Note: the PDK is modified. The flow below ran on IHP SG13G2 with a modified .lib file, in which the cells' delays, pin capacitances and power were randomly rescaled. The results are therefore not those of the original IHP SG13G2. The other PDK files (.lef, .gds, wire RC) are unchanged.

[src/rtl/aud_pkg.sv]
// Shared types and constants for the audio record/play sequencer.
// Build option AUD_CTRL_LOOP_PLAY_EN adds the S_RESTART loop state.
package aud_pkg;

  localparam int ADDR_W_DEF = 20;
  localparam int DATA_W_DEF = 16;

  // bit positions in the prioritised key vector
  localparam int KEY_PLAY = 0;
  localparam int KEY_REC  = 1;
  localparam int KEY_STOP = 2;

  typedef enum logic [2:0] {
    S_IDLE       = 3'd0,
    S_REC        = 3'd1,
    S_REC_PAUSE  = 3'd2,
    S_PLAY       = 3'd3,
    S_PLAY_PAUSE = 3'd4
`ifdef AUD_CTRL_LOOP_PLAY_EN
    ,
    S_RESTART    = 3'd5
`endif
  } aud_state_e;

  typedef struct packed {
    logic rec_start;
    logic rec_pause;
    logic rec_stop;
    logic dsp_start;
    logic dsp_pause;
    logic dsp_stop;
  } aud_ctl_t;

  // stop > rec > play; result is one-hot or zero
  function automatic logic [2:0] key_pri(
    input logic stop,
    input logic rec,
    input logic play
  );
    logic [2:0] k;
    k = 3'b000;
    if (stop)      k[KEY_STOP] = 1'b1;
    else if (rec)  k[KEY_REC]  = 1'b1;
    else if (play) k[KEY_PLAY] = 1'b1;
    return k;
  endfunction

endpackage

[src/rtl/aud_sram_mux.sv]
// Registered SRAM port mux: recorder writes when rec_owner, else DSP reads.
// Ports: clk/rst, rec_owner, rec wr/addr/data, dsp rd/addr, sram addr/we/wdata.
module aud_sram_mux
  import aud_pkg::*;
#(
  parameter int ADDR_W = ADDR_W_DEF,
  parameter int DATA_W = DATA_W_DEF
) (
  input  logic              clk,
  input  logic              rst,
  input  logic              rec_owner,
  input  logic              rec_wr,
  input  logic [ADDR_W-1:0] rec_addr,
  input  logic [DATA_W-1:0] rec_data,
  input  logic              dsp_rd,
  input  logic [ADDR_W-1:0] dsp_addr,
  output logic [ADDR_W-1:0] sram_addr,
  output logic              sram_we,
  output logic [DATA_W-1:0] sram_wdata
);

  always_ff @(posedge clk) begin
    if (rst) begin
      sram_addr  <= '0;
      sram_we    <= 1'b0;
      sram_wdata <= '0;
    end else if (rec_owner) begin
      sram_we <= rec_wr;
      if (rec_wr) begin
        sram_addr  <= rec_addr;
        sram_wdata <= rec_data;
      end
    end else begin
      sram_we <= 1'b0;
      if (dsp_rd) sram_addr <= dsp_addr;
    end
  end

endmodule

[src/rtl/aud_mode_ctrl.sv]
// Record/play sequencer: key pulses to recorder/DSP pulses, SRAM mux, take end.
// Build option AUD_CTRL_LOOP_PLAY_EN: loop playback via S_RESTART.
module aud_mode_ctrl
  import aud_pkg::*;
#(
  parameter int              ADDR_W   = ADDR_W_DEF,
  parameter int              DATA_W   = DATA_W_DEF,
  parameter logic [ADDR_W-1:0] MAX_ADDR = '1
) (
  input  logic              i_clk,
  input  logic              i_rst,
  input  logic              i_key_rec,
  input  logic              i_key_play,
  input  logic              i_key_stop,
  output logic              o_rec_start,
  output logic              o_rec_pause,
  output logic              o_rec_stop,
  input  logic              i_rec_wr,
  input  logic [ADDR_W-1:0] i_rec_addr,
  input  logic [DATA_W-1:0] i_rec_data,
  output logic              o_dsp_start,
  output logic              o_dsp_pause,
  output logic              o_dsp_stop,
  input  logic              i_dsp_rd,
  input  logic [ADDR_W-1:0] i_dsp_addr,
  output logic [ADDR_W-1:0] o_end_addr,
  output logic [ADDR_W-1:0] o_sram_addr,
  output logic              o_sram_we,
  output logic [DATA_W-1:0] o_sram_wdata,
  output logic [2:0]        o_state,
  output logic              o_full
);

  aud_state_e state_q, state_d;
  aud_ctl_t   ctl_q, ctl_d;
  logic       end_valid_q;
  logic       clr_take;
  logic       rec_owner;
  logic       wr_full;
  logic       take_end;
  logic [2:0] keys;

  assign keys      = key_pri(i_key_stop, i_key_rec, i_key_play);
  assign rec_owner = (state_q == S_REC) || (state_q == S_REC_PAUSE);
  assign wr_full   = rec_owner && i_rec_wr && (i_rec_addr == MAX_ADDR);
  assign take_end  = i_dsp_rd && (i_dsp_addr == o_end_addr);

  always_comb begin
    state_d  = state_q;
    ctl_d    = '0;
    clr_take = 1'b0;
    unique case (state_q)
      S_IDLE: begin
        unique case (1'b1)
          keys[KEY_STOP]: ;
          keys[KEY_REC]: begin
            ctl_d.rec_start = 1'b1;
            clr_take        = 1'b1;
            state_d         = S_REC;
          end
          keys[KEY_PLAY]: begin
            if (end_valid_q) begin
              ctl_d.dsp_start = 1'b1;
              state_d         = S_PLAY;
            end
          end
          default: ;
        endcase
      end
      S_REC: begin
        if (keys[KEY_STOP] || wr_full) begin
          ctl_d.rec_stop = 1'b1;
          state_d        = S_IDLE;
        end else if (keys[KEY_REC]) begin
          ctl_d.rec_pause = 1'b1;
          state_d         = S_REC_PAUSE;
        end
      end
      S_REC_PAUSE: begin
        if (keys[KEY_STOP] || wr_full) begin
          ctl_d.rec_stop = 1'b1;
          state_d        = S_IDLE;
        end else if (keys[KEY_REC]) begin
          ctl_d.rec_start = 1'b1;
          state_d         = S_REC;
        end
      end
      S_PLAY: begin
        if (keys[KEY_STOP]) begin
          ctl_d.dsp_stop = 1'b1;
          state_d        = S_IDLE;
        end else if (take_end) begin
          ctl_d.dsp_stop = 1'b1;
`ifdef AUD_CTRL_LOOP_PLAY_EN
          state_d        = S_RESTART;
`else
          state_d        = S_IDLE;
`endif
        end else if (keys[KEY_PLAY]) begin
          ctl_d.dsp_pause = 1'b1;
          state_d         = S_PLAY_PAUSE;
        end
      end
      S_PLAY_PAUSE: begin
        if (keys[KEY_STOP]) begin
          ctl_d.dsp_stop = 1'b1;
          state_d        = S_IDLE;
        end else if (keys[KEY_PLAY]) begin
          ctl_d.dsp_start = 1'b1;
          state_d         = S_PLAY;
        end
      end
`ifdef AUD_CTRL_LOOP_PLAY_EN
      S_RESTART: begin
        // DSP already stopped on entry; a stop key just abandons the loop
        if (keys[KEY_STOP]) begin
          state_d = S_IDLE;
        end else begin
          ctl_d.dsp_start = 1'b1;
          state_d         = S_PLAY;
        end
      end
`endif
      default: state_d = S_IDLE;
    endcase
  end

  always_ff @(posedge i_clk) begin
    if (i_rst) begin
      state_q <= S_IDLE;
      ctl_q   <= '0;
    end else begin
      state_q <= state_d;
      ctl_q   <= ctl_d;
    end
  end

  always_ff @(posedge i_clk) begin
    if (i_rst) begin
      o_end_addr  <= '0;
      end_valid_q <= 1'b0;
      o_full      <= 1'b0;
    end else if (clr_take) begin
      o_end_addr  <= '0;
      end_valid_q <= 1'b0;
      o_full      <= 1'b0;
    end else if (rec_owner && i_rec_wr) begin
      o_end_addr  <= i_rec_addr;
      end_valid_q <= 1'b1;
      if (wr_full) o_full <= 1'b1;
    end
  end

  assign o_rec_start = ctl_q.rec_start;
  assign o_rec_pause = ctl_q.rec_pause;
  assign o_rec_stop  = ctl_q.rec_stop;
  assign o_dsp_start = ctl_q.dsp_start;
  assign o_dsp_pause = ctl_q.dsp_pause;
  assign o_dsp_stop  = ctl_q.dsp_stop;
  assign o_state     = state_q;

  aud_sram_mux #(
    .ADDR_W(ADDR_W),
    .DATA_W(DATA_W)
  ) u_mux (
    .clk       (i_clk),
    .rst       (i_rst),
    .rec_owner (rec_owner),
    .rec_wr    (i_rec_wr),
    .rec_addr  (i_rec_addr),
    .rec_data  (i_rec_data),
    .dsp_rd    (i_dsp_rd),
    .dsp_addr  (i_dsp_addr),
    .sram_addr (o_sram_addr),
    .sram_we   (o_sram_we),
    .sram_wdata(o_sram_wdata)
  );

endmodule
[config.mk]
export PLATFORM = ihp-sg13g2
export DESIGN_NAME = aud_mode_ctrl
export DESIGN_NICKNAME = d
export VERILOG_FILES = /design/src/rtl/aud_pkg.sv /design/src/rtl/aud_sram_mux.sv /design/src/rtl/aud_mode_ctrl.sv
export SDC_FILE = /design/constraint.sdc
export NUM_CORES = 1
export LEC_CHECK = 0
export BUFFER_PORTS_ARGS = -buffer_cell sg13g2_buf_4
export CORE_ASPECT_RATIO = 0.6
export CORE_MARGIN = 25
export CORE_UTILIZATION = 46
export CTS_BUF_LIST = sg13g2_buf_8 sg13g2_buf_16
export DETAILED_ROUTE_END_ITERATION = 7
export LIB_FILES = /design/modified/sg13g2_stdcell_typ_1p20V_25C.lib
export PLACE_DENSITY = 0.75
export REMOVE_ABC_BUFFERS = 1
export SETUP_SLACK_MARGIN = 0.05
export SLEW_MARGIN = 30
export SYNTH_ARGS = -nofsm -noshare
export SYNTH_HDL_FRONTEND = slang
export SYNTH_SLANG_ARGS = --single-unit
[constraint.sdc]
create_clock -name i_clk -period 2 [get_ports i_clk]
set_clock_uncertainty 0.2 [all_clocks]
set_input_delay 0.4 -clock i_clk [delete_from_list [all_inputs] [get_ports i_clk]]
set_output_delay 0.4 -clock i_clk [all_outputs]
set_load 0.01 [all_outputs]
[ihp-sg13g2_excerpts/config.mk]
# Some lines of ihp-sg13g2/config.mk
# The design's config.mk overrides what is set with ?=.
export DONT_USE_CELLS += \
sg13g2_lgcp_1 \
sg13g2_sighold \
sg13g2_slgcp_1 \
sg13g2_dfrbp_2
export IO_PLACER_V ?= Metal2
export IO_PLACER_H ?= Metal3
export MIN_ROUTING_LAYER    ?= Metal2
export MAX_ROUTING_LAYER    ?= Metal5
[ihp-sg13g2_excerpts/tech.lef]
# Some lines of ihp-sg13g2/lef/sg13g2_tech.lef
LAYER Metal2
  TYPE ROUTING ;
  DIRECTION VERTICAL ;
  PITCH 0.48 ;
  WIDTH 0.20 ;
END Metal2
LAYER Metal3
  TYPE ROUTING ;
  DIRECTION HORIZONTAL ;
  PITCH 0.42 ;
  WIDTH 0.20 ;
END Metal3
LAYER Metal4
  TYPE ROUTING ;
  DIRECTION VERTICAL ;
  PITCH 0.48 ;
  WIDTH 0.20 ;
END Metal4
LAYER Metal5
  TYPE ROUTING ;
  DIRECTION HORIZONTAL ;
  PITCH 0.42 ;
  WIDTH 0.20 ;
END Metal5
# Some lines of ihp-sg13g2/lef/sg13g2_stdcell.lef
SITE CoreSite
  CLASS CORE ;
  SIZE 0.48 BY 3.78 ;
END CoreSite
[ihp-sg13g2_excerpts/setRC.tcl]
# Some lines of ihp-sg13g2/setRC.tcl
# Resistance in kohm and capacitance in pF, per um of wire. Final timing uses extracted values instead.
set_layer_rc -layer Metal2 -resistance 2.53519E-03 -capacitance 1.69121E-04
set_layer_rc -layer Metal3 -resistance 1.54329E-03 -capacitance 1.82832E-04
set_layer_rc -layer Metal4 -resistance 6.31424E-04 -capacitance 1.66454E-04
set_layer_rc -layer Metal5 -resistance 6.84051E-04 -capacitance 8.57431E-05
set_wire_rc -signal -resistance 2.07259E-03 -capacitance 1.73072E-04
set_wire_rc -clock -resistance 2.48603E-03 -capacitance 1.44812E-04
[ihp-sg13g2_excerpts/modified/cells.lib]
/* modified .lib (not the original values) */
/* Excerpt of the modified library that the flow read. Cells: for some kinds of gate, the type with
   the most total area after synthesis of run 1. Some cells of the worst setup path after synthesis
   of run 1 are included. Delay tables are given for some arcs of that path, cut to the rows and
   columns near its slews and loads. Where several tables fit an arc's edges, the slowest sets its
   delay; tables that set no delay on this path are left out. Further tables are examples, with
   their first few index points only. Everything else is left out. */
/* /design/modified/sg13g2_stdcell_typ_1p20V_25C.lib (modified) */
library (sg13g2_stdcell_typ_1p20V_25C) {
  delay_model : table_lookup;
  capacitive_load_unit (1,pf);
  leakage_power_unit : "1pW";
  time_unit : "1ns";
  voltage_unit : "1V";
  nom_voltage : 1.2;
  power_lut_template (POWER_7x7ds1) {
    variable_1 : input_transition_time;
    variable_2 : total_output_net_capacitance;
  }
  lu_table_template (TIMING_DELAY_7x7ds1) {
    variable_1 : input_net_transition;
    variable_2 : total_output_net_capacitance;
  }
  power_lut_template (passive_POWER_7x1ds1) {
    variable_1 : input_transition_time;
  }
  cell (sg13g2_a21o_1) {
    area : 12.7008;
    pin (X) {
      direction : "output";
      function : "((A1*A2)+B1)";
      max_capacitance : 0.3;
      timing () {
        related_pin : "A2";
        timing_sense : positive_unate;
        timing_type : combinational;
        when : "!B1";
        cell_fall (TIMING_DELAY_7x7ds1) {
          index_1 ("0.0966, 0.174, 0.3294, 0.6408");
          index_2 ("0.001, 0.0234");
          values ( \
            "0.193752, 0.289505", \
            "0.225723, 0.323498", \
            "0.273435, 0.375688", \
            "0.337324, 0.450211" \
          );
        }
      }
    }
    pin (A1) {
      direction : "input";
      capacitance : 0.00293499;
      rise_capacitance : 0.00292678;
      fall_capacitance : 0.00294321;
    }
    pin (A2) {
      direction : "input";
      capacitance : 0.00303193;
      rise_capacitance : 0.0030795;
      fall_capacitance : 0.00298434;
    }
    pin (B1) {
      direction : "input";
      capacitance : 0.00284216;
      rise_capacitance : 0.00291164;
      fall_capacitance : 0.00277269;
    }
  }
  cell (sg13g2_a21oi_1) {
    area : 9.072;
    cell_leakage_power : 53.8042;
    pin (Y) {
      direction : "output";
      function : "!((A1*A2)+B1)";
      max_capacitance : 0.3;
      timing () {
        related_pin : "B1";
        timing_sense : negative_unate;
        timing_type : combinational;
        when : "(A1 * !A2)";
        cell_rise (TIMING_DELAY_7x7ds1) {
          index_1 ("0.0186, 0.0966");
          index_2 ("0.001, 0.0234, 0.039");
          values ( \
            "0.0650501, 0.261487, 0.394636", \
            "0.105067, 0.313285, 0.446799" \
          );
        }
      }
      internal_power () {
        related_pin : "B1";
        rise_power (POWER_7x7ds1) {
          index_1 ("0.0186, 0.0966, 0.174");
          index_2 ("0.001, 0.0234");
          values ( \
            "0.00216068, 0.00259179", \
            "0.00210341, 0.00235201", \
            "0.00225179, 0.00227825" \
          );
        }
      }
    }
    pin (A1) {
      direction : "input";
      capacitance : 0.00325503;
      rise_capacitance : 0.00322479;
      fall_capacitance : 0.00328527;
    }
    pin (A2) {
      direction : "input";
      capacitance : 0.00329345;
      rise_capacitance : 0.00334349;
      fall_capacitance : 0.00324341;
    }
    pin (B1) {
      direction : "input";
      capacitance : 0.00310855;
      rise_capacitance : 0.0031847;
      fall_capacitance : 0.00303241;
    }
  }
  cell (sg13g2_and2_1) {
    area : 9.072;
    pin (X) {
      direction : "output";
      function : "(A*B)";
      max_capacitance : 0.3;
      timing () {
        related_pin : "A";
        timing_sense : positive_unate;
        timing_type : combinational;
        cell_rise (TIMING_DELAY_7x7ds1) {
          index_1 ("0.174, 0.3294, 0.6408");
          index_2 ("0.001, 0.0234");
          values ( \
            "0.212908, 0.338547", \
            "0.266049, 0.396881", \
            "0.33691, 0.480668" \
          );
        }
      }
    }
    pin (A) {
      direction : "input";
      capacitance : 0.00239001;
      rise_capacitance : 0.00239171;
      fall_capacitance : 0.0023883;
    }
    pin (B) {
      direction : "input";
      capacitance : 0.00238395;
      rise_capacitance : 0.00243413;
      fall_capacitance : 0.00233378;
    }
  }
  cell (sg13g2_and3_1) {
    area : 12.7008;
    cell_leakage_power : 89.4638;
    pin (X) {
      direction : "output";
      function : "(A*B*C)";
      max_capacitance : 0.3;
    }
    pin (A) {
      direction : "input";
      capacitance : 0.00238358;
      rise_capacitance : 0.00237688;
      fall_capacitance : 0.00239026;
    }
    pin (B) {
      direction : "input";
      capacitance : 0.00236355;
      rise_capacitance : 0.00240314;
      fall_capacitance : 0.00232395;
    }
    pin (C) {
      direction : "input";
      capacitance : 0.00237113;
      rise_capacitance : 0.00242201;
      fall_capacitance : 0.00232025;
    }
  }
  cell (sg13g2_buf_1) {
    area : 7.2576;
    cell_leakage_power : 92.6663;
    pin (X) {
      direction : "output";
      function : "A";
      max_capacitance : 0.3;
      timing () {
        related_pin : "A";
        timing_sense : positive_unate;
        timing_type : combinational;
        cell_rise (TIMING_DELAY_7x7ds1) {
          index_1 ("0.0186, 0.0966");
          index_2 ("0.001, 0.0234, 0.039");
          values ( \
            "0.0675932, 0.156828, 0.216092", \
            "0.112845, 0.20295, 0.26231" \
          );
        }
      }
    }
    pin (A) {
      direction : "input";
      capacitance : 0.0028066;
      rise_capacitance : 0.00284299;
      fall_capacitance : 0.00277022;
    }
  }
  cell (sg13g2_dfrbpq_1) {
    area : 48.9888;
    cell_leakage_power : 367.572;
    pin (Q) {
      direction : "output";
      function : "IQ";
      max_capacitance : 0.3;
      timing () {
        related_pin : "CLK";
        timing_sense : non_unate;
        timing_type : rising_edge;
        cell_rise (TIMING_DELAY_7x7ds1) {
          index_1 ("0.0186, 0.0966");
          index_2 ("0.001, 0.0234");
          values ( \
            "0.182885, 0.259221", \
            "0.226843, 0.303851" \
          );
        }
      }
    }
    pin (CLK) {
      direction : "input";
      capacitance : 0.00321283;
      rise_capacitance : 0.00344445;
      fall_capacitance : 0.00294261;
      internal_power () {
        rise_power (passive_POWER_7x1ds1) {
          index_1 ("0.0186, 0.0966, 0.174");
          values ( \
            "0.0119305, 0.0115133, 0.0115419" \
          );
        }
      }
    }
    pin (D) {
      direction : "input";
      capacitance : 0.00164676;
      rise_capacitance : 0.00163505;
      fall_capacitance : 0.00165848;
    }
    pin (RESET_B) {
      direction : "input";
      capacitance : 0.00590053;
      rise_capacitance : 0.00591204;
      fall_capacitance : 0.00589092;
    }
    ff (IQ,IQN) {
      clear : "RESET_B'";
      clocked_on : "CLK";
      next_state : "D";
    }
  }
  cell (sg13g2_inv_1) {
    area : 5.4432;
    cell_leakage_power : 27.0914;
    pin (Y) {
      direction : "output";
      function : "!(A)";
      max_capacitance : 0.3;
      timing () {
        related_pin : "A";
        timing_sense : negative_unate;
        timing_type : combinational;
        cell_rise (TIMING_DELAY_7x7ds1) {
          index_1 ("0.0186, 0.0966, 0.174");
          index_2 ("0.001, 0.0234");
          values ( \
            "0.0302301, 0.124798", \
            "0.0585551, 0.187247", \
            "0.0727052, 0.236714" \
          );
        }
      }
    }
    pin (A) {
      direction : "input";
      capacitance : 0.00263805;
      rise_capacitance : 0.00268566;
      fall_capacitance : 0.00259045;
    }
  }
  cell (sg13g2_mux2_1) {
    area : 18.144;
    cell_leakage_power : 115.779;
    pin (X) {
      direction : "output";
      function : "(!S*A0)+(S*A1)";
      max_capacitance : 0.3;
      timing () {
        related_pin : "A0";
        timing_sense : positive_unate;
        timing_type : combinational;
        cell_rise (TIMING_DELAY_7x7ds1) {
          index_1 ("0.0186, 0.0966");
          index_2 ("0.001, 0.0234");
          values ( \
            "0.0855388, 0.162", \
            "0.12399, 0.200812" \
          );
        }
      }
    }
    pin (A0) {
      direction : "input";
      capacitance : 0.0035313;
      rise_capacitance : 0.00358522;
      fall_capacitance : 0.00347736;
    }
    pin (A1) {
      direction : "input";
      capacitance : 0.00366345;
      rise_capacitance : 0.00371716;
      fall_capacitance : 0.00360975;
    }
    pin (S) {
      direction : "input";
      capacitance : 0.00641389;
      rise_capacitance : 0.00647267;
      fall_capacitance : 0.00635512;
    }
  }
  cell (sg13g2_nand2_1) {
    area : 7.2576;
    cell_leakage_power : 65.8089;
    pin (Y) {
      direction : "output";
      function : "!(A*B)";
      max_capacitance : 0.3;
      internal_power () {
        related_pin : "B";
        rise_power (POWER_7x7ds1) {
          index_1 ("0.0186, 0.0966");
          index_2 ("0.001, 0.0234");
          values ( \
            "0.0017647, 0.00189817", \
            "0.00162669, 0.00177502" \
          );
        }
      }
    }
    pin (A) {
      direction : "input";
      capacitance : 0.00343426;
      rise_capacitance : 0.00348389;
      fall_capacitance : 0.00338462;
    }
    pin (B) {
      direction : "input";
      capacitance : 0.00354396;
      rise_capacitance : 0.00368428;
      fall_capacitance : 0.00340364;
    }
  }
  cell (sg13g2_nand3_1) {
    area : 9.072;
    pin (Y) {
      direction : "output";
      function : "!(A*B*C)";
      max_capacitance : 0.3;
      timing () {
        related_pin : "B";
        timing_sense : negative_unate;
        timing_type : combinational;
        cell_fall (TIMING_DELAY_7x7ds1) {
          index_1 ("0.0966, 0.174");
          index_2 ("0.001, 0.0234, 0.039");
          values ( \
            "0.146707, 0.41267, 0.58559", \
            "0.178408, 0.47103, 0.646969" \
          );
        }
      }
    }
    pin (A) {
      direction : "input";
      capacitance : 0.00342693;
      rise_capacitance : 0.00346973;
      fall_capacitance : 0.00338412;
    }
    pin (B) {
      direction : "input";
      capacitance : 0.00358129;
      rise_capacitance : 0.00370674;
      fall_capacitance : 0.00345584;
    }
    pin (C) {
      direction : "input";
      capacitance : 0.00354521;
      rise_capacitance : 0.0036893;
      fall_capacitance : 0.00340113;
    }
  }
  cell (sg13g2_nand4_1) {
    area : 10.8864;
    pin (Y) {
      direction : "output";
      function : "!(A*B*C*D)";
      max_capacitance : 0.3;
      timing () {
        related_pin : "D";
        timing_sense : negative_unate;
        timing_type : combinational;
        cell_fall (TIMING_DELAY_7x7ds1) {
          index_1 ("0.0186, 0.0966");
          index_2 ("0.001, 0.0234, 0.039");
          values ( \
            "0.153469, 0.482647, 0.709362", \
            "0.201269, 0.536472, 0.763856" \
          );
        }
      }
    }
    pin (A) {
      direction : "input";
      capacitance : 0.00341653;
      rise_capacitance : 0.00345394;
      fall_capacitance : 0.0033791;
    }
    pin (B) {
      direction : "input";
      capacitance : 0.0035823;
      rise_capacitance : 0.00369731;
      fall_capacitance : 0.00346729;
    }
    pin (C) {
      direction : "input";
      capacitance : 0.00360459;
      rise_capacitance : 0.00373472;
      fall_capacitance : 0.00347447;
    }
    pin (D) {
      direction : "input";
      capacitance : 0.00356921;
      rise_capacitance : 0.00371431;
      fall_capacitance : 0.00342413;
    }
  }
  cell (sg13g2_nor2_1) {
    area : 7.2576;
    cell_leakage_power : 58.8757;
    pin (Y) {
      direction : "output";
      function : "!(A+B)";
      max_capacitance : 0.3;
    }
    pin (A) {
      direction : "input";
      capacitance : 0.00343597;
      rise_capacitance : 0.00340376;
      fall_capacitance : 0.00346817;
    }
    pin (B) {
      direction : "input";
      capacitance : 0.00329854;
      rise_capacitance : 0.00338183;
      fall_capacitance : 0.00321523;
    }
  }
  cell (sg13g2_nor3_1) {
    area : 9.072;
    pin (Y) {
      direction : "output";
      function : "!(A+B+C)";
      max_capacitance : 0.3;
      timing () {
        related_pin : "A";
        timing_sense : negative_unate;
        timing_type : combinational;
        cell_rise (TIMING_DELAY_7x7ds1) {
          index_1 ("0.0966, 0.174, 0.3294");
          index_2 ("0.001, 0.0234");
          values ( \
            "0.122808, 0.363581", \
            "0.141445, 0.38962", \
            "0.166355, 0.436824" \
          );
        }
      }
    }
    pin (A) {
      direction : "input";
      capacitance : 0.00340241;
      rise_capacitance : 0.00335625;
      fall_capacitance : 0.00344856;
    }
    pin (B) {
      direction : "input";
      capacitance : 0.00341515;
      rise_capacitance : 0.00340429;
      fall_capacitance : 0.00342602;
    }
    pin (C) {
      direction : "input";
      capacitance : 0.0032756;
      rise_capacitance : 0.00336308;
      fall_capacitance : 0.00318811;
    }
  }
  cell (sg13g2_o21ai_1) {
    area : 9.072;
    cell_leakage_power : 93.7136;
    pin (Y) {
      direction : "output";
      function : "!((A1+A2)*B1)";
      max_capacitance : 0.3;
      timing () {
        related_pin : "A1";
        timing_sense : negative_unate;
        timing_type : combinational;
        cell_rise (TIMING_DELAY_7x7ds1) {
          index_1 ("0.0186, 0.0966, 0.174");
          index_2 ("0.001, 0.0234");
          values ( \
            "0.0989254, 0.330968", \
            "0.141115, 0.378927", \
            "0.168548, 0.419972" \
          );
        }
      }
    }
    pin (A1) {
      direction : "input";
      capacitance : 0.00458531;
      rise_capacitance : 0.00471128;
      fall_capacitance : 0.00445933;
    }
    pin (A2) {
      direction : "input";
      capacitance : 0.00454322;
      rise_capacitance : 0.00479745;
      fall_capacitance : 0.00428898;
    }
    pin (B1) {
      direction : "input";
      capacitance : 0.0043651;
      rise_capacitance : 0.00448748;
      fall_capacitance : 0.00424271;
    }
  }
  cell (sg13g2_or2_1) {
    area : 9.072;
    cell_leakage_power : 64.3412;
    pin (X) {
      direction : "output";
      function : "(A+B)";
      max_capacitance : 0.3;
      timing () {
        related_pin : "A";
        timing_sense : positive_unate;
        timing_type : combinational;
        cell_rise (TIMING_DELAY_7x7ds1) {
          index_1 ("0.0186, 0.0966, 0.174");
          index_2 ("0.001, 0.0234");
          values ( \
            "0.0614397, 0.133352", \
            "0.101948, 0.174431", \
            "0.128072, 0.201502" \
          );
        }
      }
    }
    pin (A) {
      direction : "input";
      capacitance : 0.0025675;
      rise_capacitance : 0.00255767;
      fall_capacitance : 0.00257732;
    }
    pin (B) {
      direction : "input";
      capacitance : 0.002389;
      rise_capacitance : 0.00244292;
      fall_capacitance : 0.00233508;
    }
  }
  cell (sg13g2_tiehi) {
    area : 7.2576;
    cell_leakage_power : 47.0335;
    pin (L_HI) {
      direction : "output";
      function : "1";
    }
  }
  cell (sg13g2_xnor2_1) {
    area : 14.5152;
    cell_leakage_power : 109.07;
    pin (Y) {
      direction : "output";
      function : "!(A^B)";
      max_capacitance : 0.3;
      timing () {
        related_pin : "A";
        timing_sense : non_unate;
        timing_type : combinational;
        cell_rise (TIMING_DELAY_7x7ds1) {
          index_1 ("0.0186, 0.0966");
          index_2 ("0.001, 0.0234, 0.039");
          values ( \
            "0.0598357, 0.205057, 0.303982", \
            "0.0901316, 0.240441, 0.339767" \
          );
        }
      }
    }
    pin (A) {
      direction : "input";
      capacitance : 0.00556557;
      rise_capacitance : 0.00559843;
      fall_capacitance : 0.00553271;
    }
    pin (B) {
      direction : "input";
      capacitance : 0.00503743;
      rise_capacitance : 0.00505851;
      fall_capacitance : 0.00501634;
    }
  }
}
# results with the modified .lib
# [Word-level counts from Yosys, hierarchy flattened]
# Index checks and enable logic that the tools add are counted.
[totals] register_bits=68 inputBits=63 out_inout_bits=67
[op_classes] n_eq_ne=14 muxes=39 bitwise=4 reduce_logical=17
[op_table] op="$mux W20" n=3
[op_table] op="$mux W3" n=13
[op_table] op="$eq A20 B20 Y1" n=1
[op_table] op="$eq A20 B20 Y1 const B" n=1
[op_table] op="$mux W1" n=18
[op_table] op="$pmux W3 S5" n=1
[op_table] op="$reduce_or A2 Y1" n=5
[op_table] op="$ne A3 B3 Y1 const B" n=3
[op_table] op="$reduce_and A7 Y1" n=1
[op_table] op="$eq A3 B2 Y1 const B" n=2
[op_table] op="$ne A3 B2 Y1 const B" n=2
[op_table] op="$pmux W1 S2" n=3
[op_table] op="$reduce_and A2 Y1" n=3
[op_table] op="$ne A2 B2 Y1 const B" n=2
[op_table] op="$ne A4 B4 Y1 const B" n=1
[op_table] op="$not A1 Y1" n=4
[op_table] op="$reduce_or A4 Y1" n=1
[op_table] op="$eq A3 B1 Y1 const B" n=1
[op_table] op="$eq A3 B3 Y1 const B" n=1
[op_table] op="$logic_and A1 B1 Y1" n=3
[op_table] op="$logic_not A3 Y1" n=1
[op_table] op="$logic_or A1 B1 Y1" n=2
[op_table] op="$mux W2" n=1
[op_table] op="$reduce_bool A2 Y1" n=1

# [Longest topological paths before layout]
# Gate-level depths: netlist of run 1.
[depth] ltp_word=7 mapped_depth=10 mapped_depth_nobuf=6

# [Cells and area by module]
# Synthesis of run 1 repeated with hierarchy kept, for this count alone.
[unflattened] cells_unflattened=379 area_unflattened_um2=6517.3
[by_module_without_submodules] module="aud_sram_mux" instances=1 cells_each=184 area_each_um2=3440.1 seq_area_each_um2=1812.6
[by_module_without_submodules] module="aud_mode_ctrl" instances=1 cells_each=195 area_each_um2=3077.2 seq_area_each_um2=1518.7

# [Least setup slack after synthesis of run 1]
# Ideal clock, no wire load.
[synth_path] kind="input-to-reg" start="input i_rec_addr[10]" end="register ctl_q, in the netlist o_dsp_pause" setup_time_ns=0.146 arrival_time_ns=1.739 slack_ns=-0.085 cell_stages=6 n_path_buf=0 cell_sequence="nand4_1 > nor3_1 > nand3_1 > a21o_1 > a21oi_1 > and2_1"
[synth_rtl] element="start, declared" line="aud_mode_ctrl.sv:19" source="input logic [ADDR_W-1:0] i_rec_addr,"
[synth_rtl] element="end signal, assigned" line="aud_mode_ctrl.sv:134" source="ctl_q <= ctl_d;"
[synth_rtl] element="end, declared" line="aud_mode_ctrl.sv:35" source="aud_ctl_t ctl_q, ctl_d;"

# [Final worst setup path of run 1]
[layout_path] start="register o_end_addr[1]" end="register state_q[0], in the netlist o_state[0]"
[layout_via] elab_chain_len=5 word_cells_on_any_way=7 cone_classes="2 x eq/ne; 3 x mux; 2 x reduce/logical"
[layout_rtl] element="start, declared" line="aud_mode_ctrl.sv:26" source="output logic [ADDR_W-1:0] o_end_addr,"
[layout_rtl] element="start signal, assigned" line="aud_mode_ctrl.sv:148" source="o_end_addr <= i_rec_addr;"
[layout_rtl] element="$eq A20 B20 Y1 (*)" line="aud_mode_ctrl.sv:46" source="assign take_end = i_dsp_rd && (i_dsp_addr == o_end_addr);"
[layout_rtl] element="$logic_and A1 B1 Y1 (*)" line="aud_mode_ctrl.sv:46"
[layout_rtl] element="$mux W3" line="aud_mode_ctrl.sv:92" source="end else if (take_end) begin"
[layout_rtl] element="$mux W3" line="aud_mode_ctrl.sv:89" source="if (keys[KEY_STOP]) begin"
[layout_rtl] element="$pmux W3 S5" line="aud_mode_ctrl.sv:52" source="unique case (state_q)"
[layout_rtl] element="end signal, assigned" line="aud_mode_ctrl.sv:133" source="state_q <= state_d;"
[layout_rtl] element="end, declared" line="aud_mode_ctrl.sv:34" source="aud_state_e state_q, state_d;"
# Every way passes the cells marked *; elsewhere a longest branch is shown, timed or not.
# A chain may end at the register's enable or synchronous reset.

# [Cells and area after synthesis of run 1, for the excerpt's cell types]
[synth_cells_by_type] cell_type="dfrbpq_1" n=68 total_area_um2=3331.2
[synth_cells_by_type] cell_type="nand2_1" n=75 total_area_um2=544.3
[synth_cells_by_type] cell_type="a21oi_1" n=46 total_area_um2=417.3
[synth_cells_by_type] cell_type="mux2_1" n=23 total_area_um2=417.3
[synth_cells_by_type] cell_type="nor2_1" n=48 total_area_um2=348.4
[synth_cells_by_type] cell_type="nor3_1" n=28 total_area_um2=254.0
[synth_cells_by_type] cell_type="xnor2_1" n=14 total_area_um2=203.2
[synth_cells_by_type] cell_type="buf_1" n=21 total_area_um2=152.4
[synth_cells_by_type] cell_type="nand4_1" n=9 total_area_um2=98.0
[synth_cells_by_type] cell_type="a21o_1" n=4 total_area_um2=50.8
[synth_cells_by_type] cell_type="and3_1" n=3 total_area_um2=38.1
[synth_cells_by_type] cell_type="or2_1" n=3 total_area_um2=27.2
[synth_cells_by_type] cell_type="inv_1" n=4 total_area_um2=21.8
[synth_cells_by_type] cell_type="nand3_1" n=2 total_area_um2=18.1
[synth_cells_by_type] cell_type="and2_1" n=1 total_area_um2=9.1
[synth_cells_by_type] cell_type="o21ai_1" n=1 total_area_um2=9.1
[synth_cells_by_type] cell_type="tiehi" n=1 total_area_um2=7.3
[synth_cells_by_type] cell_type="types not in the excerpt (9)" n=29 total_area_um2=337.4
[synth_cells_by_type] cell_type="total" n=380 total_area_um2=6285.0

# [Cell delays on the worst setup path before layout of run 1]
# Ideal clock, no wire load.
[synth_launch] kind="input-to-reg" port_arrival_ns=0.4000
[synth_arcs] cell_type="nand4_1" pins="D->Y" edge_in_out="rise->fall" input_transition_ns=0.0000 fanout=1 output_load_pF=0.0034 arc_delay_ns=0.1779
[synth_arcs] cell_type="nor3_1" pins="A->Y" edge_in_out="fall->rise" input_transition_ns=0.1401 fanout=2 output_load_pF=0.0061 arc_delay_ns=0.1891
[synth_arcs] cell_type="nand3_1" pins="B->Y" edge_in_out="rise->fall" input_transition_ns=0.1566 fanout=4 output_load_pF=0.0129 arc_delay_ns=0.3234
[synth_arcs] cell_type="a21o_1" pins="A2->X" edge_in_out="fall->fall" input_transition_ns=0.2657 fanout=2 output_load_pF=0.0058 arc_delay_ns=0.2754
[synth_arcs] cell_type="a21oi_1" pins="B1->Y" edge_in_out="fall->rise" input_transition_ns=0.0585 fanout=2 output_load_pF=0.0089 arc_delay_ns=0.1566
[synth_arcs] cell_type="and2_1" pins="A->X" edge_in_out="rise->rise" input_transition_ns=0.1748 fanout=1 output_load_pF=0.0016 arc_delay_ns=0.2167
[synth_capture] arrival_time_ns=1.7393 required_time_ns=1.6540 slack_ns=-0.0853

# results with the modified .lib
==> run_results.csv, run 1 <==
group,metric,value,unit
status,status,"complete, but fails checks",
status,violations,"fanout limit, setup timing",
global_route,grt.overflow.total,0,
logic_synthesis,synth-simple-area-share,23.9,%
critical_path,crit_chain,"xnor2_1, nand4_1, nor3_2, nand4_1, buf_2, a21o_1, mux2_1",
cells_and_area,final_nets,743,
floorplanning,ios,130,
clock_tree,clk_pin_slew_worst_paths,0.05,ns
hold_path,hold_class,"input pin to flip-flop",
timing,min_period_over_period,106,%
floorplanning,taps,0,
logic_synthesis,syn_avg_cell_area,16.5,um^2
floorplanning,die_area,28200,um^2
global_route,track_usage,8.95,%
floorplanning,core,13100,um^2
critical_path,path_depth,7,
detailed_routing,dr.pass1.iters,4,
floorplanning,die_h,141,um
global_route,grt_antenna_before_repair,0,
logic_synthesis,yosysUniqueCellTypes,26,
critical_path,startpoint_type,"flip-flop",
timing,fmax,473,MHz
pwr,p_leak,206,nW
place,gp_congestion,0.547,
logic_synthesis,netlist.area_leader.share,53.0,%
logic_synthesis,syn-cell-area,6290,um^2
clock_tree,tritoncts,"done",
clock_tree,clk_latency,0.47,ns
flow_run,drv_cap,0,
cells_and_area,area_growth,64.0,%
cells_and_area,seqCellArea,3340,um^2
pwr,ir_worst_vdd,5580,uV
floorplanning,die_w,201,um
timing,drv_slew,0,
critical_path,r2r-end,"o_state[0]",
logic_synthesis,seq_area_frac_synth,53.0,%
floorplanning,start_util,48.1,%
critical_path,crit_family,"simple AND/OR/NAND/NOR gates",
pwr,total_power,6.03,mW
timing,tightest_slew,0.427,ns
clock_tree,cts-root-buf,"buf_8",
clock_tree,htreeDepth,4,
critical_path,reg2reg_from,"o_end_addr[1]",
logic_synthesis,synth_mux_area_share,6.64,%
detailed_routing,wl_per_cell,27.1,um
timing,drv_fanout,1,
critical_path,crit_fanout,2,
global_route,grt_pass1_vias,3831,
critical_path,reg2regPathDepth,7,
timing,rsz0062_at_grt,"true",
logic_synthesis,synth_xor_area_share,4.85,%
timing,max_slew_margin,83.0,%
logic_synthesis,synth.most_common_cell,"nand2_1",
cells_and_area,drive_above_1_share,25.4,%
logic_synthesis,yosysTopAreaCell,"dfrbpq_1",
timing,worst_slack,-0.116,ns
logic_synthesis,synth_area_leaders,"dfrbpq_1 (53%), nand2_1 (8.7%), a21oi_1 (6.6%)",
detailed_routing,viasPerCell,5.20,
logic_synthesis,netlist_top_cells_count,"nand2_1 (75), dfrbpq_1 (68), nor2_1 (48)",
cells_and_area,num-fill-cells,553,
critical_path,critPathRequiredTime,2.13,ns
critical_path,crit_type,"flip-flop to flip-flop",
detailed_routing,vias,3590,
global_route,grt_pass1_wl,27.7,mm
critical_path,crit_path_end,"o_state[0]",
critical_path,cp_slowest_stage_delay,0.35,ns
place,post-place-ws,-0.452,ns
detailed_routing,drtIter0Drc,174,
logic_synthesis,ys_ff_latch,68,
global_route,grt_start_max_net_pins,17,
place,port-buffer-count,129,
logic_synthesis,synthFlopType,"dfrbpq_1",
critical_path,end_kind,"flip-flop",
timing,hold_viol_final,0,
place,hpwl,15.0,mm
logic_synthesis,netlist_instances,380,
critical_path,cp-startpoint,"o_end_addr[1]",
detailed_routing,antenna_left,0,
cells_and_area,diodes,0,
pwr,powerDensity,585,nW/um^2
floorplanning,rows,23,
cells_and_area,multi_input_area,2740,um^2
clock_tree,clockBufferDepth,2,
critical_path,cp_num_buf_inv,1,
logic_synthesis,synth_comb_area_leader,"simple AND/OR/NAND/NOR gates",
critical_path,slowest_stage,"nand4_1",
logic_synthesis,yosysWarnings,1,
clock_tree,cts.sinks,68,
critical_path,r2r_slack,-0.12,ns
detailed_routing,routed_wl,18.7,mm
place,place_area,9260,um^2
critical_path,worstPathArrival,2.24,ns
timing,fin_crit,2.12,ns
detailed_routing,drc,0,
logic_synthesis,synth-compound-area-share,7.94,%
critical_path,crit_top_cell,"nand4_1",
cells_and_area,final_cell_area,10300,um^2
timing,final-setup-viol-count,4,
clock_tree,cts_made_buffers,17,
-- through the flow --
step,instances,TNS (ns),util [%],hold slack [ns]
after floorplan,421,-38.45,-,0.169
after global placement,647,-1.92,70.9,0.180
after detailed placement,647,-3.00,70.9,0.183
after CTS,684,-0.358,78.2,0.00269
after global routing,690,-0.792,78.9,0.00403
final,690,-0.357,78.9,0.0173
-- final cells by class --
class                      instances  share of cell area (%)
clock buffer                      17                    7.27
clock inverter                    12                   0.634
inverter                           4                   0.211
multi-input combinational        281                    26.6
sequential                        68                    32.4
tie                               68                    4.79
timing repair buffer             240                    28.1
-- kinds of logic after synthesis --
| kind of cell | count (synthesis) |
|---|---|
| other cells | 1 |
| flops | 68 |
| buf+inv | 30 |
| xor+xnor | 21 |
| simple gates | 184 |
| mux | 23 |
| compound gates | 53 |
-- metal layers --
metal   vias up  GRT usage, %  wire length [um]
Metal5        -             0                 0
Metal2     1639          20.1              9080
Metal3       76          15.9              9210
Metal1     1875             -                 -
Metal4        0         0.221               438
-- how the worst min path moves through the flow --
| stage | from | endpoint | slack (ns) | cells past startpoint |
|---|---|---|---|---|
| final | i_rec_data[14] | u_mux.sram_wdata[14] | 0.02 | 3 |
| after global routing | i_rec_data[14] | u_mux.sram_wdata[14] | 0.004 | 3 |
| after CTS | i_rec_data[14] | u_mux.sram_wdata[14] | 0.003 | 3 |
| after detailed placement | u_mux.sram_addr[6] | u_mux.sram_addr[6] | 0.18 | 2 |
| after global placement | o_full | o_full | 0.18 | 2 |
| after floorplan | end_valid_q | end_valid_q | 0.17 | 2 |
-- report_power, final --
part	switching, mW	internal (mW)
Combinational	1.20	0.822
Sequential	0.154	2.53
Clock	0.575	0.751
-- cell usage in the layout, fill, tap and decap left out, drive strengths merged, types with 9 or more instances in the layout --
cell / instances
buf: 249
inv: 16
nand2: 75
nor3: 29
tiehi: 68
a21oi: 46
xnor2: 14
nor2: 48
nand4: 9
mux2: 23
dfrbpq: 68
-- state kept, by name (all words and copies together) (netlist names), 3 cells and up --
name	count
u_mux.sram_addr	20
o_state	3
u_mux.sram_wdata	16
o_end_addr	20
-- tightest hold or removal path, stage by stage --
cell and delay [ns]:
buf_4 0.08, nand2_1 0.06, a21oi_1 0.09
-- repair_timing --
action | CTS | global route
endpoints found under the setup margin | 5 | 55
setup buffers | 1 | 5
pin swaps | 6 | 9
hold buffers | 7 | 1
resized for setup | 5 | 13
endpoints found under the hold margin | 7 | 1
Note: power is estimated with default switching activity, not from simulation.
==> inputs of run 2 (changes only) <==
--- a/config.mk
+++ b/config.mk
@@ -6,9 +6,11 @@
 export NUM_CORES = 1
 export LEC_CHECK = 0
 export BUFFER_PORTS_ARGS = -buffer_cell sg13g2_buf_4
+export CELL_PAD_IN_SITES_DETAIL_PLACEMENT = 2
+export CELL_PAD_IN_SITES_GLOBAL_PLACEMENT = 2
 export CORE_ASPECT_RATIO = 0.6
 export CORE_MARGIN = 25
-export CORE_UTILIZATION = 46
+export CORE_UTILIZATION = 29
 export CTS_BUF_LIST = sg13g2_buf_8 sg13g2_buf_16
 export DETAILED_ROUTE_END_ITERATION = 7
 export LIB_FILES = /design/modified/sg13g2_stdcell_typ_1p20V_25C.lib
# results with the modified .lib
==> run_results.csv, run 2 (same netlist as run 1, synthesis figures left out) <==
group,metric,value,unit
detailed_routing,drtIter0Drc,154,
timing,drv_fanout,1,
critical_path,cp_num_buf_inv,2,
critical_path,worstPathArrival,2.46,ns
timing,fin_hold_ws,0.0142,ns
status,violations,"fanout limit, setup timing",
global_route,grt_pass1_vias,4183,
critical_path,cp_slowest_stage_delay,0.41,ns
timing,rsz0062_at_grt,"true",
floorplanning,die_h,164,um
cells_and_area,diodes,0,
clock_tree,cts_made_buffers,17,
flow_run,drv_cap,0,
pwr,p_int,4.31,mW
detailed_routing,wl_metal4,240,um
pwr,p_seq_share,41.5,%
pwr,p_sw_share,34.0,%
global_route,grt_antenna_before_repair,0,
timing,max_slew_margin,83.9,%
timing,worst_slack,-0.337,ns
detailed_routing,drt-metal2-wl,11.9,mm
timing,tightest_slew,0.403,ns
detailed_routing,viasPerCell,5.17,
global_route,track_usage,7.67,%
critical_path,crit_chain,"xnor2_1, nand4_1, buf_2, nor3_2, nand4_1, buf_2, a21o_1, mux2_1",
clock_tree,clk_latency,0.47,ns
floorplanning,die_area,39400,um^2
critical_path,startpoint_type,"flip-flop",
global_route,grt_pass1_wl,33.2,mm
floorplanning,rows,29,
timing,hold_viol_final,0,
timing,min_period_over_period,117,%
pwr,p_switching,2.22,mW
timing,fin_crit,2.34,ns
timing,final-setup-viol-count,5,
floorplanning,start_util,30.2,%
clock_tree,htreeDepth,4,
timing,fmax,428,MHz
cells_and_area,final_nets,756,
floorplanning,taps,0,
timing,drv_slew,0,
pwr,power_frac_comb,37.8,%
clock_tree,cts-root-buf,"buf_8",
cells_and_area,utilization,51.7,%
critical_path,end_kind,"flip-flop",
clock_tree,tritoncts,"done",
global_route,grt.overflow.total,0,
cells_and_area,drive_above_1_share,31.4,%
detailed_routing,vias,3633,
status,status,"complete, but fails checks",
global_route,grt_start_max_net_pins,17,
pwr,ir_worst_vdd,7400,uV
place,gp_congestion,0.555,
critical_path,crit_fanout,2,
floorplanning,die_w,240,um
hold_path,hold_class,"input pin to flip-flop",
pwr,p_clk_share,20.7,%
cells_and_area,layout_common_cells,"buf_4 (131), buf_1 (86), nand2_1 (72)",
clock_tree,clk_pin_slew_worst_paths,0.05,ns
pwr,p_leak,562,nW
place,hpwl,18.0,mm
detailed_routing,wl_per_cell,32.0,um
detailed_routing,dr.pass1.iters,4,
detailed_routing,wl_metal3,10.4,mm
critical_path,critPathRequiredTime,2.13,ns
cells_and_area,largestRegisters,"o_end_addr x20, u_mux.sram_addr x20, u_mux.sram_wdata x16",
place,port-buffer-count,129,
detailed_routing,routed_wl,22.5,mm
floorplanning,ios,130,
detailed_routing,antenna_left,0,
cells_and_area,layout_commonest_cell,"buf_4",
critical_path,crit_family,"simple AND/OR/NAND/NOR gates",
clock_tree,clockBufferDepth,2,
critical_path,crit_type,"flip-flop to flip-flop",
cells_and_area,area_growth,71.0,%
pwr,powerDensity,608,nW/um^2
detailed_routing,drc,0,
critical_path,slowest_stage,"nand4_1",
clock_tree,cts.sinks,68,
floorplanning,core,20800,um^2
run 2: changes by cell type in the layout (fill, tap and decap cells not counted), sizes merged:
| cell | change |
|---|---|
| buf | +10 |
| dlygate4sd3 | +3 |
run 2: tightest hold or removal path, cell delays in order:
cell and delay (ns):
buf_4 0.08, nand2_1 0.07, a21oi_1 0.09
run 2: power groups by stage:
stage,clock (mW),combinational (mW),sequential (mW)
after floorplan,0,0.962,2.76
after global placement,0,1.96,2.71
after detailed placement,0,2.02,2.72
after CTS,1.37,2.12,2.70
after global routing,1.44,2.71,2.74
final,1.35,2.47,2.71
run 2: stage by stage:
stage          setup TNS, ns  area (um^2)  power (mW)  instances  worst slack, ns
2_1_floorplan         -38.45         6570        3.72        421            -1.02
3_3_place_gp           -5.01         9260        4.67        652           -0.639
3_5_place_dp           -8.60         9260        4.75        652           -0.706
4_1_cts                -1.18        10400        6.19        697           -0.294
5_1_grt                -2.00        10700        6.89        703           -0.442
6_report               -1.47        10700        6.53        703           -0.337
run 2: cell type report:
class / instances / area (um^2)
multi-input cells: 281 / 2930
inverters: 4 / 21.8
fillers: 1299 / 10000
repair buffers: 253 / 3140
flip-flops and latches: 68 / 3340
clock inverters: 12 / 65.3
tie cells: 68 / 494
clock buffers: 17 / 749
run 2: per-layer routing:
layer	up-vias	GRT usage, %	part of all wire, %
Metal4	0	0	1.1
Metal2	1693	18.8	53
Metal3	34	12.6	46
Metal1	1906	-	-
Metal5	-	0	0
run 2: worst paths after layout:
check | endpoint | slack [ns] | startpoint | cells past startpoint
max | o_state[2] | -0.34 | o_end_addr[11] | 8
min | u_mux.sram_wdata[1] | 0.01 | i_rec_data[1] | 3
max reg2reg | o_state[2] | -0.34 | o_end_addr[11] | 8
min reg2reg | u_mux.sram_addr[19] | 0.19 | u_mux.sram_addr[19] | 2
run 2: what timing repair did:
| item | in CTS | in global routing |
|---|---|---|
| hold buffers | 11 | 0 |
| endpoints found under the setup margin | 52 | 58 |
| setup buffers | 5 | 6 |
| pin swaps | 8 | 30 |
| endpoints found under the hold margin | 12 | 0 |
| gates resized for setup | 16 | 56 |
==> inputs of run 3 (changes only) <==
--- a/config.mk
+++ b/config.mk
@@ -10,14 +10,15 @@
 export CELL_PAD_IN_SITES_GLOBAL_PLACEMENT = 2
 export CORE_ASPECT_RATIO = 0.6
 export CORE_MARGIN = 25
-export CORE_UTILIZATION = 29
+export CORE_UTILIZATION = 30
 export CTS_BUF_LIST = sg13g2_buf_8 sg13g2_buf_16
 export DETAILED_ROUTE_END_ITERATION = 7
 export LIB_FILES = /design/modified/sg13g2_stdcell_typ_1p20V_25C.lib
-export PLACE_DENSITY = 0.75
+export PLACE_DENSITY = 0.76
 export REMOVE_ABC_BUFFERS = 1
 export SETUP_SLACK_MARGIN = 0.05
 export SLEW_MARGIN = 30
 export SYNTH_ARGS = -nofsm -noshare
 export SYNTH_HDL_FRONTEND = slang
+export SYNTH_HIERARCHICAL = 1
 export SYNTH_SLANG_ARGS = --single-unit
# results with the modified .lib
==> run_results.csv, run 3 <==
group,metric,value,unit
status,status,"complete, but fails checks",
timing,drv_slew,0,
logic_synthesis,synth.most_common_cell,"dfrbpq_1",
critical_path,crit_family,"simple AND/OR/NAND/NOR gates",
floorplanning,die_w,240,um
critical_path,cp_slowest_stage_delay,0.44,ns
timing,tightest_slew,0.453,ns
cells_and_area,utilization,52.2,%
clock_tree,clk_latency,0.48,ns
floorplanning,die_area,39400,um^2
clock_tree,clk_pin_slew_worst_paths,0.05,ns
clock_tree,clockBufferDepth,2,
status,violations,"fanout limit, setup timing",
detailed_routing,viasPerCell,5.14,
logic_synthesis,yosysTopAreaCell,"dfrbpq_1",
floorplanning,start_util,31.4,%
clock_tree,cts_made_buffers,17,
logic_synthesis,synthFlopType,"dfrbpq_1",
floorplanning,ios,130,
logic_synthesis,netlist.area_leader.share,51.1,%
critical_path,cp-startpoint,"o_end_addr[15]",
detailed_routing,wl_metal4,99,um
critical_path,crit_type,"flip-flop to flip-flop",
detailed_routing,routed_wl,22.2,mm
timing,fin_crit,2.24,ns
cells_and_area,drive_above_1_share,32.6,%
place,hpwl,17.3,mm
critical_path,cp_num_buf_inv,2,
critical_path,path_depth,8,
place,port-buffer-count,129,
floorplanning,die_h,164,um
timing,drv_fanout,1,
timing,rsz0062_at_grt,"true",
cells_and_area,final_nets,764,
clock_tree,cts-root-buf,"buf_8",
floorplanning,core,20800,um^2
clock_tree,htreeDepth,4,
timing,hold_viol_final,0,
floorplanning,taps,0,
critical_path,crit_chain,"xnor2_1, nand4_1, nor4_1, buf_2, a21oi_2, o21ai_1, buf_2, mux2_1",
global_route,grt.overflow.total,0,
global_route,grt_antenna_before_repair,0,
logic_synthesis,syn-cell-area,6520,um^2
cells_and_area,diodes,0,
pwr,ir_worst_vdd,12800,uV
pwr,total_power,6.00,mW
global_route,grt_start_max_net_pins,17,
timing,fmax,446,MHz
critical_path,crit_top_cell,"buf_2",
critical_path,worstPathArrival,2.37,ns
logic_synthesis,synth_area_leaders,"dfrbpq_1 (51%), mux2_1 (6.4%), nand2_1 (6.3%)",
cells_and_area,area_growth,66.6,%
detailed_routing,drc,0,
critical_path,r2r-end,"o_state[1]",
logic_synthesis,syn_avg_cell_area,17.2,um^2
timing,tns,-0.706,ns
critical_path,crit_path_end,"o_state[1]",
cells_and_area,largestRegisters,"o_end_addr x20, u_mux/sram_addr x20, u_mux/sram_wdata x16",
critical_path,startpoint_type,"flip-flop",
timing,max_slew_margin,81.9,%
global_route,grt_pass1_vias,4211,
detailed_routing,wl_per_cell,31.2,um
critical_path,r2r_slack,-0.24,ns
clock_tree,cts.sinks,68,
critical_path,reg2reg_from,"o_end_addr[15]",
timing,worst_slack,-0.243,ns
timing,min_period_over_period,112,%
critical_path,slowest_stage,"nand4_1",
timing,fin_hold_ws,0.0170,ns
clock_tree,tritoncts,"done",
logic_synthesis,yosysUniqueCellTypes,28,
critical_path,reg2regPathDepth,8,
logic_synthesis,seq_area_frac_synth,51.1,%
place,post-place-ws,-0.754,ns
critical_path,crit_fanout,3,
cells_and_area,layout_common_cells,"buf_4 (134), buf_1 (75), tiehi (68)",
floorplanning,rows,29,
cells_and_area,layout_commonest_cell,"buf_4",
logic_synthesis,ys_ff_latch,68,
logic_synthesis,netlist_top_cells_count,"dfrbpq_1 (68), nand2_1 (57), a21oi_1 (35)",
detailed_routing,drtIter0Drc,145,
detailed_routing,drt-metal2-wl,12.3,mm
detailed_routing,wl_metal3,9.81,mm
logic_synthesis,yosysWarnings,4,
timing,final-setup-viol-count,4,
pwr,powerDensity,552,nW/um^2
global_route,track_usage,7.56,%
global_route,grt_pass1_wl,32.8,mm
logic_synthesis,netlist_instances,379,
detailed_routing,vias,3655,
pwr,p_leak,559,nW
hold_path,hold_class,"input pin to flip-flop",
critical_path,critPathRequiredTime,2.13,ns
detailed_routing,dr.pass1.iters,4,
critical_path,end_kind,"flip-flop",
place,gp_congestion,0.542,
flow_run,drv_cap,0,
detailed_routing,antenna_left,0,
-- run 3: kinds of logic (layout without fill, tap and decap cells) --
group                     after synthesis  in the layout  synth area share [%]
other                                   2             68                 0.223
and+or+nand+nor                       184            184                  24.4
muxes                                  23             23                  6.40
AOI/OAI and AO/OA                      54             54                  8.80
DFF                                    68             68                  51.1
xor gates and xnor gates               21             21                  4.68
buffers and inverters                  27            293                  4.37
-- run 3: where the power goes --
group / switching [mW] / total (mW) / internal [mW]
sequential: 0.133 / 2.56 / 2.43
combinational: 1.18 / 2.08 / 0.893
clock: 0.606 / 1.36 / 0.752
-- run 3: area by class of cell --
type                       count  area [um^2]
tie                           68          494
inverter                       6         32.7
clock inverter                12         65.3
sequential                    68         3330
multi-input combinational    282         2950
clock buffer                  17          749
timing repair buffer         258         3230
fill                        1301         9920
-- run 3: routing by layer --
metal / GRT usage, % / share of wire [%] / vias up
Metal5: 0 / 0 / -
Metal2: 18.8 / 55 / 1706
Metal3: 12.2 / 44 / 21
Metal4: 0.0452 / 0.45 / 0
Metal1: - / - / 1928
-- run 3: metrics by stage --
| step | cell area, um^2 | std cells |
|---|---|---|
| floorplan | 6740 | 424 |
| global placement | 9550 | 657 |
| detailed placement | 9550 | 657 |
| CTS | 10600 | 700 |
| global route | 10900 | 711 |
| finish | 10900 | 711 |
-- run 3: how the worst min path moves through the flow --
stage	from	depth (start not counted)	slack, ns	endpoint
2_1_floorplan	u_mux/sram_addr[0]	2	0.19	u_mux/sram_addr[0]
3_3_place_gp	u_mux/sram_addr[7]	2	0.18	u_mux/sram_addr[7]
3_5_place_dp	u_mux/sram_addr[15]	2	0.19	u_mux/sram_addr[15]
4_1_cts	i_rec_data[1]	3	0.0007	u_mux/sram_wdata[1]
5_1_grt	i_rec_data[15]	3	-0.008	u_mux/sram_wdata[15]
6_report	i_rec_data[15]	3	0.02	u_mux/sram_wdata[15]
-- run 3: repair_timing --
item                                   in CTS  in global routing
hold buffers                               12                  3
endpoints found under the hold margin      12                  3
gates resized for setup                     7                 31
pin swaps                                   9                 10
gates cloned                                0                  0
setup endpoints to repair                  30                 40
setup buffers                               2                  8
-- run 3: worst reg2reg max path, stage by stage (launching register included) --
cell and delay, ns:
dfrbpq_1 0.23, xnor2_1 0.14, nand4_1 0.44, nor4_1 0.24, buf_2 0.21, a21oi_2 0.10, o21ai_1 0.17, buf_2 0.18
mux2_1 0.18
